This design was run with modified .lib files in place of the original ASAP7 PDK's. Gate delays, capacitances and power were changed (see the excerpt below), so these are not the results of the original ASAP7. The PDK's .lef, .gds and wire RC files are unchanged.

<file path="src/rtl/muldiv_sequencer.sv">
// Iterative RV64 M-extension unit: shift-add multiply and restoring divide,
// one bit per cycle, with a one-cycle fast path for the RISC-V special cases.
module muldiv_sequencer #(
  parameter int XLEN = 64
) (
  input  logic            clk,
  input  logic            rst,
  input  logic            start,
  input  logic [2:0]      op,
  input  logic            word,
  input  logic [XLEN-1:0] a,
  input  logic [XLEN-1:0] b,
  input  logic            kill,
  output logic            busy,
  output logic            done,
  output logic [XLEN-1:0] result
);

  localparam int CW = $clog2(XLEN + 1);
  localparam int WW = 32;

  typedef enum logic [1:0] {IDLE, CALC, FIN} state_t;

  state_t              state_q, state_d;
  logic [CW-1:0]       count_q, count_d;
  logic [2:0]          op_q, op_d;
  logic                word_q, word_d;
  logic                sign_q, sign_d;
  logic                fast_q, fast_d;
  logic [XLEN-1:0]     fast_val_q, fast_val_d;
  logic [2*XLEN-1:0]   acc_q, acc_d;
  logic [XLEN-1:0]     opnd_q, opnd_d;   // multiplicand or divisor
  logic [XLEN-1:0]     result_q, result_d;
  logic                done_q, done_d;

  // launch-side operand conditioning, derived from the raw inputs
  logic            is_div, rem_op, a_sgn, b_sgn, a_neg, b_neg;
  logic            div0, ovf, illegal;
  logic [XLEN-1:0] a_ext, b_ext, a_abs, b_abs, a_sx, min_neg, fast_val;

  // Form extended/absolute operands and the special-case result at launch.
  always_comb begin
    is_div  = op[2];
    rem_op  = op[1];
    a_sgn   = is_div ? ~op[0] : (op == 3'd1 || op == 3'd2);
    b_sgn   = is_div ? ~op[0] : (op == 3'd1);
    a_sx    = {{(XLEN-WW){a[WW-1]}}, a[WW-1:0]};
    a_ext   = word ? (a_sgn ? a_sx : {{(XLEN-WW){1'b0}}, a[WW-1:0]}) : a;
    b_ext   = word ? (b_sgn ? {{(XLEN-WW){b[WW-1]}}, b[WW-1:0]}
                            : {{(XLEN-WW){1'b0}}, b[WW-1:0]}) : b;
    a_neg   = a_sgn & a_ext[XLEN-1];
    b_neg   = b_sgn & b_ext[XLEN-1];
    a_abs   = a_neg ? -a_ext : a_ext;
    b_abs   = b_neg ? -b_ext : b_ext;
    min_neg = word ? {{(XLEN-WW+1){1'b1}}, {(WW-1){1'b0}}}
                   : {1'b1, {(XLEN-1){1'b0}}};
    illegal = word && (op == 3'd1 || op == 3'd2 || op == 3'd3);
    div0    = is_div && (b_ext == '0);
    ovf     = is_div && ~op[0] && (a_ext == min_neg) && (b_ext == '1);
    fast_val = '0;
    if (illegal)   fast_val = '0;
    else if (div0) fast_val = rem_op ? (word ? a_sx : a) : '1;
    else if (ovf)  fast_val = rem_op ? '0 : min_neg;
  end

  // per-iteration datapath and final result selection
  logic [XLEN:0]     sum, rem_sh, diff;
  logic [2*XLEN-1:0] prod_full, prod_s;
  logic [XLEN-1:0]   quo_s, rem_s, fin_raw, fin_val;

  // One shift-add / trial-subtract step, plus sign fix-up for FIN.
  always_comb begin
    sum       = {1'b0, acc_q[2*XLEN-1:XLEN]} + {1'b0, opnd_q};
    rem_sh    = acc_q[2*XLEN-1:XLEN-1];
    diff      = rem_sh - {1'b0, opnd_q};
    // word multiplies run only 32 steps, so the product sits 32 bits high
    prod_full = word_q ? (acc_q >> (XLEN - WW)) : acc_q;
    prod_s    = sign_q ? -prod_full : prod_full;
    quo_s     = sign_q ? -acc_q[XLEN-1:0] : acc_q[XLEN-1:0];
    rem_s     = sign_q ? -acc_q[2*XLEN-1:XLEN] : acc_q[2*XLEN-1:XLEN];
    if (op_q[2])           fin_raw = op_q[1] ? rem_s : quo_s;
    else if (op_q == 3'd0) fin_raw = prod_s[XLEN-1:0];
    else                   fin_raw = prod_s[2*XLEN-1:XLEN];
    fin_val = word_q ? {{(XLEN-WW){fin_raw[WW-1]}}, fin_raw[WW-1:0]} : fin_raw;
    if (fast_q) fin_val = fast_val_q;
  end

  // Next-state and register-update logic for IDLE/CALC/FIN.
  always_comb begin
    state_d    = state_q;
    count_d    = count_q;
    op_d       = op_q;
    word_d     = word_q;
    sign_d     = sign_q;
    fast_d     = fast_q;
    fast_val_d = fast_val_q;
    acc_d      = acc_q;
    opnd_d     = opnd_q;
    result_d   = result_q;
    done_d     = 1'b0;
    case (state_q)
      IDLE: begin
        if (start && !kill) begin
          op_d       = op;
          word_d     = word;
          sign_d     = (is_div && rem_op) ? a_neg : (a_neg ^ b_neg);
          fast_d     = illegal || div0 || ovf;
          fast_val_d = fast_val;
          opnd_d     = is_div ? b_abs : a_abs;
          // word divides preload the dividend high so its bits reach the
          // remainder within 32 steps
          if (is_div) acc_d = {{XLEN{1'b0}}, word ? (a_abs << (XLEN - WW)) : a_abs};
          else        acc_d = {{XLEN{1'b0}}, b_abs};
          count_d    = word ? CW'(WW) : CW'(XLEN);
          state_d    = (illegal || div0 || ovf) ? FIN : CALC;
        end
      end
      CALC: begin
        if (kill) begin
          state_d = IDLE;
        end else begin
          if (op_q[2]) begin
            if (!diff[XLEN]) acc_d = {diff[XLEN-1:0], acc_q[XLEN-2:0], 1'b1};
            else             acc_d = {rem_sh[XLEN-1:0], acc_q[XLEN-2:0], 1'b0};
          end else begin
            if (acc_q[0]) acc_d = {sum, acc_q[XLEN-1:1]};
            else          acc_d = acc_q >> 1;
          end
          count_d = count_q - CW'(1);
          if (count_q == CW'(1)) state_d = FIN;
        end
      end
      FIN: begin
        state_d = IDLE;
        if (!kill) begin
          result_d = fin_val;
          done_d   = 1'b1;
        end
      end
      default: state_d = IDLE;
    endcase
  end

  // State and datapath registers, cleared asynchronously.
  always_ff @(posedge clk or posedge rst) begin
    if (rst) begin
      state_q    <= IDLE;
      count_q    <= '0;
      op_q       <= '0;
      word_q     <= 1'b0;
      sign_q     <= 1'b0;
      fast_q     <= 1'b0;
      fast_val_q <= '0;
      acc_q      <= '0;
      opnd_q     <= '0;
      result_q   <= '0;
      done_q     <= 1'b0;
    end else begin
      state_q    <= state_d;
      count_q    <= count_d;
      op_q       <= op_d;
      word_q     <= word_d;
      sign_q     <= sign_d;
      fast_q     <= fast_d;
      fast_val_q <= fast_val_d;
      acc_q      <= acc_d;
      opnd_q     <= opnd_d;
      result_q   <= result_d;
      done_q     <= done_d;
    end
  end

  assign busy   = (state_q != IDLE);
  assign done   = done_q;
  assign result = result_q;

endmodule

</file>
<file path="config.mk">
export PLATFORM = asap7
export DESIGN_NAME = muldiv_sequencer
export DESIGN_NICKNAME = d
export VERILOG_FILES = /design/src/rtl/muldiv_sequencer.sv
export SDC_FILE = /design/constraint.sdc
export NUM_CORES = 2
export LEC_CHECK = 0
export BUFFER_PORTS_ARGS = -buffer_cell BUFx2_ASAP7_75t_R
export CAP_MARGIN = 20
export CORE_MARGIN = 2
export CORE_UTILIZATION = 65
export CORNER = WC
export DETAILED_ROUTE_END_ITERATION = 7
export PLACE_DENSITY = 0.85
export REMOVE_ABC_BUFFERS = 1
export SLEW_MARGIN = 20
export SYNTH_ARGS = -nofsm -noshare
export SYNTH_HDL_FRONTEND = slang
export SYNTH_SLANG_ARGS = --single-unit
export WC_NLDM_LIB_FILES = /design/modified/asap7sc7p5t_AO_RVT_SS_nldm_211120.lib /design/modified/asap7sc7p5t_INVBUF_RVT_SS_nldm_220122.lib /design/modified/asap7sc7p5t_OA_RVT_SS_nldm_211120.lib /design/modified/asap7sc7p5t_SIMPLE_RVT_SS_nldm_211120.lib /design/modified/asap7sc7p5t_SEQ_RVT_SS_nldm_220123.lib
</file>
<file path="constraint.sdc">
# times in ps, capacitances in fF
create_clock -name clk -period 3160 [get_ports clk]
set_input_delay 158 -clock clk [delete_from_list [all_inputs] [get_ports clk]]
set_output_delay 158 -clock clk [all_outputs]
set_load 1 [all_outputs]
</file>
<file path="asap7_excerpts/config.mk">
# From asap7/config.mk (excerpt)
# The design's config.mk overrides what is set with ?=.
export DONT_USE_CELLS          = *x1p*_ASAP7* *xp*_ASAP7*
export DONT_USE_CELLS          += SDF* ICG*
export IO_PLACER_H             ?= M4
export IO_PLACER_V             ?= M5
export PLACE_DENSITY ?= 0.60
export MIN_ROUTING_LAYER       ?= M2
export MIN_CLK_ROUTING_LAYER   ?= M4
export MAX_ROUTING_LAYER       ?= M7
</file>
<file path="asap7_excerpts/tech.lef">
# From asap7/lef/asap7_tech_1x_201209.lef (excerpt)
LAYER M2
  TYPE ROUTING ;
  DIRECTION HORIZONTAL ;
  WIDTH 0.018 ;
  PITCH 0.045 0.036 ;
END M2
LAYER M3
  TYPE ROUTING ;
  DIRECTION VERTICAL ;
  PITCH 0.036 ;
  WIDTH 0.018 ;
END M3
LAYER M4
  TYPE ROUTING ;
  DIRECTION HORIZONTAL ;
  PITCH 0.048 ;
  WIDTH 0.024 ;
END M4
LAYER M5
  TYPE ROUTING ;
  DIRECTION VERTICAL ;
  PITCH 0.048 ;
  WIDTH 0.024 ;
END M5
LAYER M6
  TYPE ROUTING ;
  DIRECTION HORIZONTAL ;
  PITCH 0.064 ;
  WIDTH 0.032 ;
END M6
LAYER M7
  TYPE ROUTING ;
  DIRECTION VERTICAL ;
  PITCH 0.064 ;
  WIDTH 0.032 ;
  TYPE ROUTING ;
  DIRECTION VERTICAL ;
END M7
# From asap7/lef/asap7sc7p5t_28_R_1x_220121a.lef (excerpt)
SITE asap7sc7p5t
  CLASS CORE ;
  SIZE 0.054 BY 0.270 ;
END asap7sc7p5t
</file>
<file path="asap7_excerpts/setRC.tcl">
# From asap7/setRC.tcl (excerpt)
# kohm/um and fF/um, for estimates until the routed wires are extracted.
set_layer_rc -layer M2 -resistance 4.62311E-02 -capacitance 1.84542E-01
set_layer_rc -layer M3 -resistance 3.63251E-02 -capacitance 1.53955E-01
set_layer_rc -layer M4 -resistance 2.03083E-02 -capacitance 1.89434E-01
set_layer_rc -layer M5 -resistance 1.93005E-02 -capacitance 1.71593E-01
set_layer_rc -layer M6 -resistance 1.18619E-02 -capacitance 1.76146E-01
set_layer_rc -layer M7 -resistance 1.25311E-02 -capacitance 1.47030E-01
set_wire_rc -signal -resistance 3.23151E-02 -capacitance 1.73323E-01
set_wire_rc -clock -resistance 5.13971E-02 -capacitance 1.44549E-01
</file>
<file path="asap7_excerpts/modified/cells.lib">
/* modified .lib (not the original values) */
/* An excerpt, not the whole library; the values are the modified ones that the flow read. Cells:
   for some kinds of gate, the type with the most instances after synthesis. Some cells of the worst
   setup path after synthesis are included. Some of that path's arcs have their delay table, with
   only the index points near the path's slews and loads. Of an arc's conditions, only those that
   set its delay on the path are kept. Further tables are examples, with their first few index
   points only. All files have the units and conditions of the first. Other cells, attributes and
   tables are omitted. */
/* /design/modified/asap7sc7p5t_AO_RVT_SS_nldm_211120.lib (modified) */
library (asap7sc7p5t_AO_RVT_SS_nldm_211120) {
  delay_model : table_lookup;
  capacitive_load_unit (1,ff);
  leakage_power_unit : "1pW";
  time_unit : "1ps";
  voltage_unit : "1V";
  input_threshold_pct_fall : 50;
  input_threshold_pct_rise : 50;
  nom_voltage : 0.63;
  output_threshold_pct_fall : 50;
  output_threshold_pct_rise : 50;
  slew_lower_threshold_pct_fall : 10;
  slew_lower_threshold_pct_rise : 10;
  slew_upper_threshold_pct_fall : 90;
  slew_upper_threshold_pct_rise : 90;
  lu_table_template (delay_template_7x7_x1) {
    variable_1 : input_net_transition;
    variable_2 : total_output_net_capacitance;
  }
  power_lut_template (power_template_7x7_x1) {
    variable_1 : input_transition_time;
    variable_2 : total_output_net_capacitance;
  }
  cell (AO21x1_ASAP7_75t_R) {
    area : 0.08748;
    leakage_power () {
      value : 1675.35;
    }
    pin (Y) {
      direction : output;
      function : "(A1 * A2) + (B)";
      timing () {
        related_pin : "A2";
        timing_sense : positive_unate;
        timing_type : combinational;
        cell_fall (delay_template_7x7_x1) {
          index_1 ("10, 20");
          index_2 ("0.72, 1.44, 2.88");
          values ( \
            "34.8817, 40.2469, 49.473", \
            "38.2606, 43.6133, 52.8633" \
          );
        }
      }
      internal_power () {
        related_pin : "B";
        when : "(!A1 * !A2)";
        rise_power (power_template_7x7_x1) {
          index_1 ("5, 10");
          index_2 ("0.72, 1.44, 2.88");
          values ( \
            "0.0833931, 0.0861288, 0.0882195", \
            "0.0809775, 0.083819, 0.0861072" \
          );
        }
      }
    }
    pin (A1) {
      direction : input;
      capacitance : 0.488781;
    }
    pin (A2) {
      direction : input;
      capacitance : 0.501839;
    }
    pin (B) {
      direction : input;
      capacitance : 0.502684;
    }
  }
}
/* /design/modified/asap7sc7p5t_INVBUF_RVT_SS_nldm_220122.lib (modified) */
library (asap7sc7p5t_INVBUF_RVT_SS_nldm_211120) {
  lu_table_template (delay_template_7x7_x1) {
    variable_1 : input_net_transition;
    variable_2 : total_output_net_capacitance;
  }
  cell (BUFx2_ASAP7_75t_R) {
    area : 0.0729;
    leakage_power () {
      value : 2564.82;
    }
    pin (Y) {
      direction : output;
      function : "A";
      timing () {
        related_pin : "A";
        timing_sense : positive_unate;
        timing_type : combinational;
        cell_fall (delay_template_7x7_x1) {
          index_1 ("20, 40");
          index_2 ("2.88, 5.76");
          values ( \
            "38.7352, 46.8724", \
            "45.9849, 54.0897" \
          );
        }
      }
    }
    pin (A) {
      direction : input;
      capacitance : 0.39507;
    }
  }
  cell (INVx1_ASAP7_75t_R) {
    area : 0.04374;
    leakage_power () {
      value : 855.661;
    }
    pin (Y) {
      direction : output;
      function : "!A";
      timing () {
        related_pin : "A";
        timing_sense : negative_unate;
        timing_type : combinational;
        cell_rise (delay_template_7x7_x1) {
          index_1 ("20, 40, 80");
          index_2 ("2.88, 5.76, 11.52");
          values ( \
            "36.0582, 58.6752, 103.917", \
            "45.3941, 68.0766, 113.181", \
            "61.4065, 86.7624, 132.007" \
          );
        }
      }
    }
    pin (A) {
      direction : input;
      capacitance : 0.486163;
    }
  }
}
/* /design/modified/asap7sc7p5t_OA_RVT_SS_nldm_211120.lib (modified) */
library (asap7sc7p5t_OA_RVT_SS_nldm_211120) {
  lu_table_template (delay_template_7x7_x1) {
    variable_1 : input_net_transition;
    variable_2 : total_output_net_capacitance;
  }
  cell (OA21x2_ASAP7_75t_R) {
    area : 0.10206;
    leakage_power () {
      value : 2845.08;
    }
    pin (Y) {
      direction : output;
      function : "(A1 * B) + (A2 * B)";
      timing () {
        related_pin : "A1";
        timing_sense : positive_unate;
        timing_type : combinational;
        cell_fall (delay_template_7x7_x1) {
          index_1 ("20, 40, 80, 160");
          index_2 ("1.44, 2.88, 5.76");
          values ( \
            "43.8765, 49.7146, 59.2618", \
            "49.0974, 54.897, 64.4523", \
            "57.574, 63.7025, 73.4599", \
            "69.9816, 76.2484, 86.6614" \
          );
        }
      }
    }
    pin (A1) {
      direction : input;
      capacitance : 0.466835;
    }
    pin (A2) {
      direction : input;
      capacitance : 0.494061;
    }
    pin (B) {
      direction : input;
      capacitance : 0.483763;
    }
  }
}
/* /design/modified/asap7sc7p5t_SIMPLE_RVT_SS_nldm_211120.lib (modified) */
library (asap7sc7p5t_SIMPLE_RVT_SS_nldm_211120) {
  lu_table_template (delay_template_7x7_x1) {
    variable_1 : input_net_transition;
    variable_2 : total_output_net_capacitance;
  }
  power_lut_template (power_template_7x7_x1) {
    variable_1 : input_transition_time;
    variable_2 : total_output_net_capacitance;
  }
  cell (AND2x2_ASAP7_75t_R) {
    area : 0.08748;
    leakage_power () {
      value : 2122.95;
    }
    pin (Y) {
      direction : output;
      function : "(A * B)";
      timing () {
        related_pin : "A";
        timing_sense : positive_unate;
        timing_type : combinational;
        cell_rise (delay_template_7x7_x1) {
          index_1 ("5, 10");
          index_2 ("1.44, 2.88");
          values ( \
            "26.3484, 31.6315", \
            "27.6761, 32.9567" \
          );
        }
      }
    }
    pin (A) {
      direction : input;
      capacitance : 0.51462;
    }
    pin (B) {
      direction : input;
      capacitance : 0.563946;
    }
  }
  cell (FAx1_ASAP7_75t_R) {
    area : 0.20412;
    pin (CON) {
      direction : output;
      function : "(!A * !B) + (!A * !CI) + (!B * !CI)";
      timing () {
        related_pin : "B";
        timing_sense : negative_unate;
        timing_type : combinational;
        when : "(A * !CI)";
        cell_fall (delay_template_7x7_x1) {
          index_1 ("40, 80, 160, 320");
          index_2 ("1.44, 2.88");
          values ( \
            "38.1265, 50.2589", \
            "50.0528, 63.3799", \
            "66.4807, 84.552", \
            "88.7346, 112.807" \
          );
        }
      }
    }
    pin (SN) {
      direction : output;
      function : "(A * B * !CI) + (A * !B * CI) + (!A * B * CI) + (!A * !B * !CI)";
    }
    pin (A) {
      direction : input;
      capacitance : 1.58053;
    }
    pin (B) {
      direction : input;
      capacitance : 1.72938;
    }
    pin (CI) {
      direction : input;
      capacitance : 1.31233;
    }
  }
  cell (MAJx2_ASAP7_75t_R) {
    area : 0.13122;
    leakage_power () {
      value : 2313.96;
    }
    pin (Y) {
      direction : output;
      function : "(A * B) + (A * C) + (B * C)";
    }
    pin (A) {
      direction : input;
      capacitance : 0.522527;
    }
    pin (B) {
      direction : input;
      capacitance : 0.983456;
    }
    pin (C) {
      direction : input;
      capacitance : 0.829664;
    }
  }
  cell (NAND2x1_ASAP7_75t_R) {
    area : 0.08748;
    leakage_power () {
      value : 1336.07;
    }
    pin (Y) {
      direction : output;
      function : "(!A) + (!B)";
      timing () {
        related_pin : "A";
        timing_sense : negative_unate;
        timing_type : combinational;
        cell_rise (delay_template_7x7_x1) {
          index_1 ("5, 10");
          index_2 ("0.72, 1.44");
          values ( \
            "11.6241, 15.3099", \
            "12.9009, 16.6184" \
          );
        }
      }
    }
    pin (A) {
      direction : input;
      capacitance : 0.758417;
    }
    pin (B) {
      direction : input;
      capacitance : 0.758044;
    }
  }
  cell (NOR2x1_ASAP7_75t_R) {
    area : 0.08748;
    leakage_power () {
      value : 960.296;
    }
    pin (Y) {
      direction : output;
      function : "(!A * !B)";
      timing () {
        related_pin : "A";
        timing_sense : negative_unate;
        timing_type : combinational;
        cell_rise (delay_template_7x7_x1) {
          index_1 ("5, 10");
          index_2 ("0.72, 1.44");
          values ( \
            "12.1319, 16.1775", \
            "13.5518, 17.6274" \
          );
        }
      }
    }
    pin (A) {
      direction : input;
      capacitance : 0.761566;
    }
    pin (B) {
      direction : input;
      capacitance : 0.77408;
    }
  }
  cell (OR3x1_ASAP7_75t_R) {
    area : 0.08748;
    leakage_power () {
      value : 1478.14;
    }
    pin (Y) {
      direction : output;
      function : "(A) + (B) + (C)";
      timing () {
        related_pin : "C";
        timing_sense : positive_unate;
        timing_type : combinational;
        cell_fall (delay_template_7x7_x1) {
          index_1 ("10, 20, 40");
          index_2 ("0.72, 1.44");
          values ( \
            "41.6262, 46.8239", \
            "43.5124, 48.7022", \
            "46.9638, 52.1473" \
          );
        }
      }
    }
    pin (A) {
      direction : input;
      capacitance : 0.444835;
    }
    pin (B) {
      direction : input;
      capacitance : 0.413831;
    }
    pin (C) {
      direction : input;
      capacitance : 0.414253;
    }
  }
  cell (TIEHIx1_ASAP7_75t_R) {
    area : 0.04374;
    leakage_power () {
      value : 1.55736;
    }
    pin (H) {
      direction : output;
      function : "1";
    }
  }
  cell (XNOR2x2_ASAP7_75t_R) {
    area : 0.16038;
    leakage_power () {
      value : 2525.57;
    }
    pin (Y) {
      direction : output;
      function : "(A * B) + (!A * !B)";
      timing () {
        related_pin : "B";
        timing_sense : positive_unate;
        timing_type : combinational;
        when : "A";
        cell_fall (delay_template_7x7_x1) {
          index_1 ("10, 20, 40");
          index_2 ("1.44, 2.88");
          values ( \
            "34.5237, 39.1901", \
            "36.4672, 41.1447", \
            "40.3477, 45.0093" \
          );
        }
      }
      internal_power () {
        related_pin : "B";
        when : "!A";
        rise_power (power_template_7x7_x1) {
          index_1 ("5, 10");
          index_2 ("1.44, 2.88, 5.76");
          values ( \
            "0.394724, 0.400355, 0.405807", \
            "0.391112, 0.396625, 0.402097" \
          );
        }
      }
    }
    pin (A) {
      direction : input;
      capacitance : 0.703709;
    }
    pin (B) {
      direction : input;
      capacitance : 0.669857;
    }
  }
}
/* /design/modified/asap7sc7p5t_SEQ_RVT_SS_nldm_220123.lib (modified) */
library (asap7sc7p5t_SEQ_RVT_SS_nldm_220123) {
  lu_table_template (delay_template_7x7) {
    variable_1 : input_net_transition;
    variable_2 : total_output_net_capacitance;
  }
  power_lut_template (passive_power_template_7x1) {
    variable_1 : input_transition_time;
  }
  cell (DFFASRHQNx1_ASAP7_75t_R) {
    area : 0.37908;
    leakage_power () {
      value : 5165.66;
    }
    pin (QN) {
      direction : output;
      function : "IQN";
      timing () {
        related_pin : "CLK";
        timing_sense : non_unate;
        timing_type : rising_edge;
        cell_fall (delay_template_7x7) {
          index_1 ("5, 10, 20");
          index_2 ("0.72, 1.44, 2.88");
          values ( \
            "54.6348, 60.9949, 70.6479", \
            "55.8806, 62.2551, 71.91", \
            "58.3977, 64.7562, 74.4144" \
          );
        }
      }
    }
    pin (CLK) {
      direction : input;
      capacitance : 0.386244;
      internal_power () {
        when : "(!D * !RESETN * !SETN * !QN)";
        rise_power (passive_power_template_7x1) {
          index_1 ("5, 10, 20");
          values ( \
            "0.222881, 0.221231, 0.218616" \
          );
        }
      }
    }
    pin (D) {
      direction : input;
      capacitance : 0.469752;
    }
    pin (RESETN) {
      direction : input;
      capacitance : 0.626582;
    }
    pin (SETN) {
      direction : input;
      capacitance : 0.913505;
    }
    ff (IQN,IQNN) {
      clear : "!SETN";
      clocked_on : "CLK";
      next_state : "!D";
      preset : "!RESETN";
    }
  }
}
</file>
Results with the modified .lib:
== Cells and area after synthesis, for the excerpt's cell types ==
Cells by type
  AO21x1: count 815, total area 71.296 um^2
  AND2x2: count 616, total area 53.888 um^2
  BUFx2: count 543, total area 39.585 um^2
  XNOR2x2: count 503, total area 80.671 um^2
  NAND2x1: count 365, total area 31.930 um^2
  DFFASRHQNx1: count 336, total area 127.371 um^2
  INVx1: count 319, total area 13.953 um^2
  OA21x2: count 297, total area 30.312 um^2
  OR3x1: count 167, total area 14.609 um^2
  NOR2x1: count 125, total area 10.935 um^2
  MAJx2: count 75, total area 9.842 um^2
  FAx1: count 2, total area 0.408 um^2
  TIEHIx1: count 1, total area 0.044 um^2
  other types (43): count 1966, total area 235.802 um^2
  total: count 6130, total area 720.646 um^2

== Worst setup path after synthesis, arc by arc ==
Ideal clock, no wire load.
Start of the path
  kind: reg-to-reg
  launch clock arrival: 0.0 ps
Arcs
  DFFASRHQNx1: arc CLK to QN, edge in and out rise to fall, input transition 0.0 ps, fanout 1, load 0.39 fF, arc delay 50.5 ps, arrival at the output 50.5 ps
  BUFx2: arc A to Y, edge in and out fall to fall, input transition 20.8 ps, fanout 5, load 3.37 fF, arc delay 40.4 ps, arrival at the output 90.9 ps
  INVx1: arc A to Y, edge in and out fall to rise, input transition 24.9 ps, fanout 4, load 4.92 fF, arc delay 54.4 ps, arrival at the output 145.3 ps
  FAx1: arc B to CON, edge in and out rise to fall, input transition 91.1 ps, fanout 3, load 2.49 fF, arc delay 62.6 ps, arrival at the output 207.9 ps
  AOI22x1: arc A2 to Y, edge in and out fall to rise, input transition 72.8 ps, fanout 1, load 0.41 fF, arc delay 34.3 ps, arrival at the output 242.2 ps
  AO32x1: arc A3 to Y, edge in and out rise to rise, input transition 40.8 ps, fanout 4, load 3.16 fF, arc delay 68.7 ps, arrival at the output 311.0 ps
  AO211x2: arc A1 to Y, edge in and out rise to rise, input transition 63.1 ps, fanout 2, load 1.35 fF, arc delay 66.5 ps, arrival at the output 377.5 ps
  AO221x1: arc A1 to Y, edge in and out rise to rise, input transition 24.8 ps, fanout 4, load 2.98 fF, arc delay 70.9 ps, arrival at the output 448.4 ps
  AO211x2: arc A1 to Y, edge in and out rise to rise, input transition 60.3 ps, fanout 5, load 2.80 fF, arc delay 72.7 ps, arrival at the output 521.1 ps
  AOI211x1: arc A1 to Y, edge in and out rise to fall, input transition 35.9 ps, fanout 3, load 1.54 fF, arc delay 41.6 ps, arrival at the output 562.7 ps
  OA21x2: arc A1 to Y, edge in and out fall to fall, input transition 55.4 ps, fanout 1, load 0.60 fF, arc delay 48.9 ps, arrival at the output 611.6 ps
  XNOR2x2: arc B to Y, edge in and out fall to fall, input transition 16.1 ps, fanout 2, load 1.21 fF, arc delay 35.0 ps, arrival at the output 646.6 ps
  OR3x1: arc C to Y, edge in and out fall to fall, input transition 15.0 ps, fanout 1, load 0.50 fF, arc delay 41.0 ps, arrival at the output 687.6 ps
  AO21x1: arc A2 to Y, edge in and out fall to fall, input transition 15.8 ps, fanout 1, load 0.36 fF, arc delay 34.2 ps, arrival at the output 721.7 ps
  AO32x1: arc A2 to Y, edge in and out fall to fall, input transition 14.2 ps, fanout 1, load 0.46 fF, arc delay 49.6 ps, arrival at the output 771.3 ps
  BUFx3: arc A to Y, edge in and out fall to fall, input transition 19.4 ps, fanout 1, load 0.46 fF, arc delay 28.4 ps, arrival at the output 799.7 ps
End of the path
  data arrival time: 799.7 ps
  data required time: 3152.6 ps
  path slack: 2352.8 ps

Results with the modified .lib:
==> reports/results.ini <==
[critical_path]
reg2reg_depth = 13
endpoint_kind = register
worstReg2RegEnd = result[48]
critPathKind = register to register
worstPathCellList = BUFx6f, INVx8, BUFx6f, AO32x1, AND5x1, AND5x1, AND3x2, AOI21x1, OR3x1, AO21x2, AO221x1, OA211x2, AO21x1
start_kind = register
critPathRequiredTime_ps = 3298
cp_num_buf_inv = 3
crit_cells = 13
cp_top_family = compound AO/OA/AOI/OAI gates
worstPathArrival_ps = 1176
crit_path_top_delay_cell = BUFx6f
critPathMaxStageDelay_ps = 109
crit_fanout = 90
worstReg2RegStart = word_q
reg2reg_slack_ps = 2122

[yosys]
ys_async_sr_fraction = 1.00
yosysMostFrequentCell = AO21x1
ys.flop_type = DFFASRHQNx1
yosysWarnings = 1
synth_area_um2 = 721
synth_top_area_frac = 0.177
synth.avg_cell_area_um2 = 0.118
yosys.area.top_type = DFFASRHQNx1
netlist_top_cells_count = AO21x1 (815), AND2x2 (616), BUFx2 (543)
yosysUniqueCellTypes = 56
synth_cells = 6130
yosysSeqAreaShare = 0.177
synthTopCellsByArea = DFFASRHQNx1 (18%), XNOR2x2 (11%), AO21x1 (9.9%)
ys_ff_latch = 336

[global_routing]
grt_max_degree = 91
overflow = 0
grt_pass1_wl_um = 33700
grt_pass1_vias = 52900
grt_use_total = 0.196

[power]
power_density_nw_per_um2 = 1850
peakVddDrop_v = 0.00101
p_leak_nw = 8770

[drt]
post-route-drc-count = 0
wl_m2_um = 6240
wl_m4_um = 5440
wl_per_cell_um = 3.73
dr.first_iter.drc_count = 2345
vias = 64600
ant_nets = 0
drt_first_pass_iters = 7
wl_m3_um = 10900
routed_wl_um = 24300
via_per_inst = 9.93

[run_status]
status = finished clean

[sta]
slew_headroom = 0.239
rsz0062_at_grt = no
setup_violations = 0
skew_ps = 17.9
min_period_over_period = 0.329
fmax_mhz = 963
fin_crit_ps = 1038
hold_violations = 0
tns_ps = 0
worstMarginPinSlew_ps = 244
drv_slew = 0
setup_ws_ps = 2122

[cts]
clk_pin_slew_ps = 22
insertion_delay_ps = 150
numClockSinks = 336
cts-buffers-inserted = 26
cts-hold-fix-buffers = 0
htreeDepth = 1
post-cts-setup-buffer-count = 0
clock_path_buffers = 3
cts_root_buf = BUFx8
post_cts_resized = 0
cts_tree = built

[floorplan]
dieArea_um2 = 1390
start_util = 0.659
core_um2 = 1090
die_height_um = 37.3
die_x_um = 37.3
rows = 122
pin_count = 202

[finish]
fin_cells = 6504
postLayoutCellArea_um2 = 738
antenna_cells = 0
fin_util = 0.674
final_layout_size_suffix_gt1_frac = 0.399
final_nets = 6316
area_growth_pct = 2.36

[hold_path]
min-delay-start = result[0]
hold_class = register to register
hold_depth = 1
hold_path_end = result[0]

[placement]
dp_cells = 6449
place_congestion = 0.728
portBuffers = 201
hpwlAfterDp_um = 18700
place_area_um2 = 724
pre_cts_slack_ps = 2172

[job]
drv_cap = 0

-- where the power goes --
group / internal [mW] / switching [mW]
Combinational: 0.562 / 0.430
Clock: 0.0792 / 0.0395
Sequential: 0.143 / 0.104
Total: 0.784 / 0.573
-- final cells by class --
type	instances	area [um2]
Clock buffer	34	9.39
Clock inverter	14	2.23
Fill cell	5907	356
Inverter	330	15.1
Multi-Input combinational cell	4871	534
Sequential cell	336	127
Tap cell	306	8.92
Tie cell	336	14.7
Timing Repair Buffer	277	26.3
-- state kept, by name (all words and copies together) (netlist names), 2 cells and up --
name,cells
acc_q,128
fast_val_q,64
opnd_q,64
result,64
count_q,7
op_q,3
state_q,2
-- logic make-up (layout without fill, tap and decap cells) --
family,Yosys count,count (layout),synth area share
buffers and inverters,922,655,0.0827
AO/OA/AOI/OAI,2048,2048,0.314
other,1,336,0.0000607
flip-flops,336,336,0.177
adder cells (fa/ha/maj),77,77,0.0142
XOR/XNOR,665,665,0.149
AND/OR/NAND/NOR,2081,2081,0.263
-- placed cells by master, fill, tap and decap left out, drive strengths merged, types with 139 or more instances in the layout --
master / count
DFFASRHQN: 336
NAND2: 365
AND4: 192
OA211: 248
XNOR2: 528
AO21: 819
AND3: 331
INV: 340
AND2: 617
OR3: 167
OA21: 297
TIEHI: 336
BUF: 311
OAI21: 139
-- per-layer routing --
metal	track usage	vias to the layer above	share of wire
M7	0.00604	-	0.0037
M6	0.00695	18	0.0076
M5	0.0621	159	0.058
M4	0.112	1065	0.22
M3	0.376	8279	0.45
M2	0.408	33600	0.26
M1	-	21500	-
-- how the worst max path moves through the flow --
stage	end	startpoint	slack, ps
4_1_cts	result[48]	word_q	2166
2_1_floorplan	acc_q[0]	rst	1247
5_1_grt	result[46]	word_q	2115
3_3_place_gp	result[48]	word_q	2180
3_5_place_dp	result[48]	word_q	2172
6_report	result[48]	word_q	2122
-- through the flow --
stage / hold WS [ps] / total power, mW
5_1_grt: 64.6 / 1.38
3_3_place_gp: 61.4 / 1.20
6_report: 61.9 / 1.37
2_1_floorplan: 56.7 / 1.07
4_1_cts: 62.5 / 1.33
3_5_place_dp: 61.5 / 1.21
-- worst register-to-register path, delay by kind of cell, from the launching register on --
| kind | cells | stage delay (ps) |
|---|---|---|
| AO/OA/AOI/OAI | 6 | 434 |
| buffers and inverters | 3 | 285 |
| AND/OR/NAND/NOR | 4 | 254 |
| flip-flops | 1 | 60 |
(Power assumes the default switching activity.)
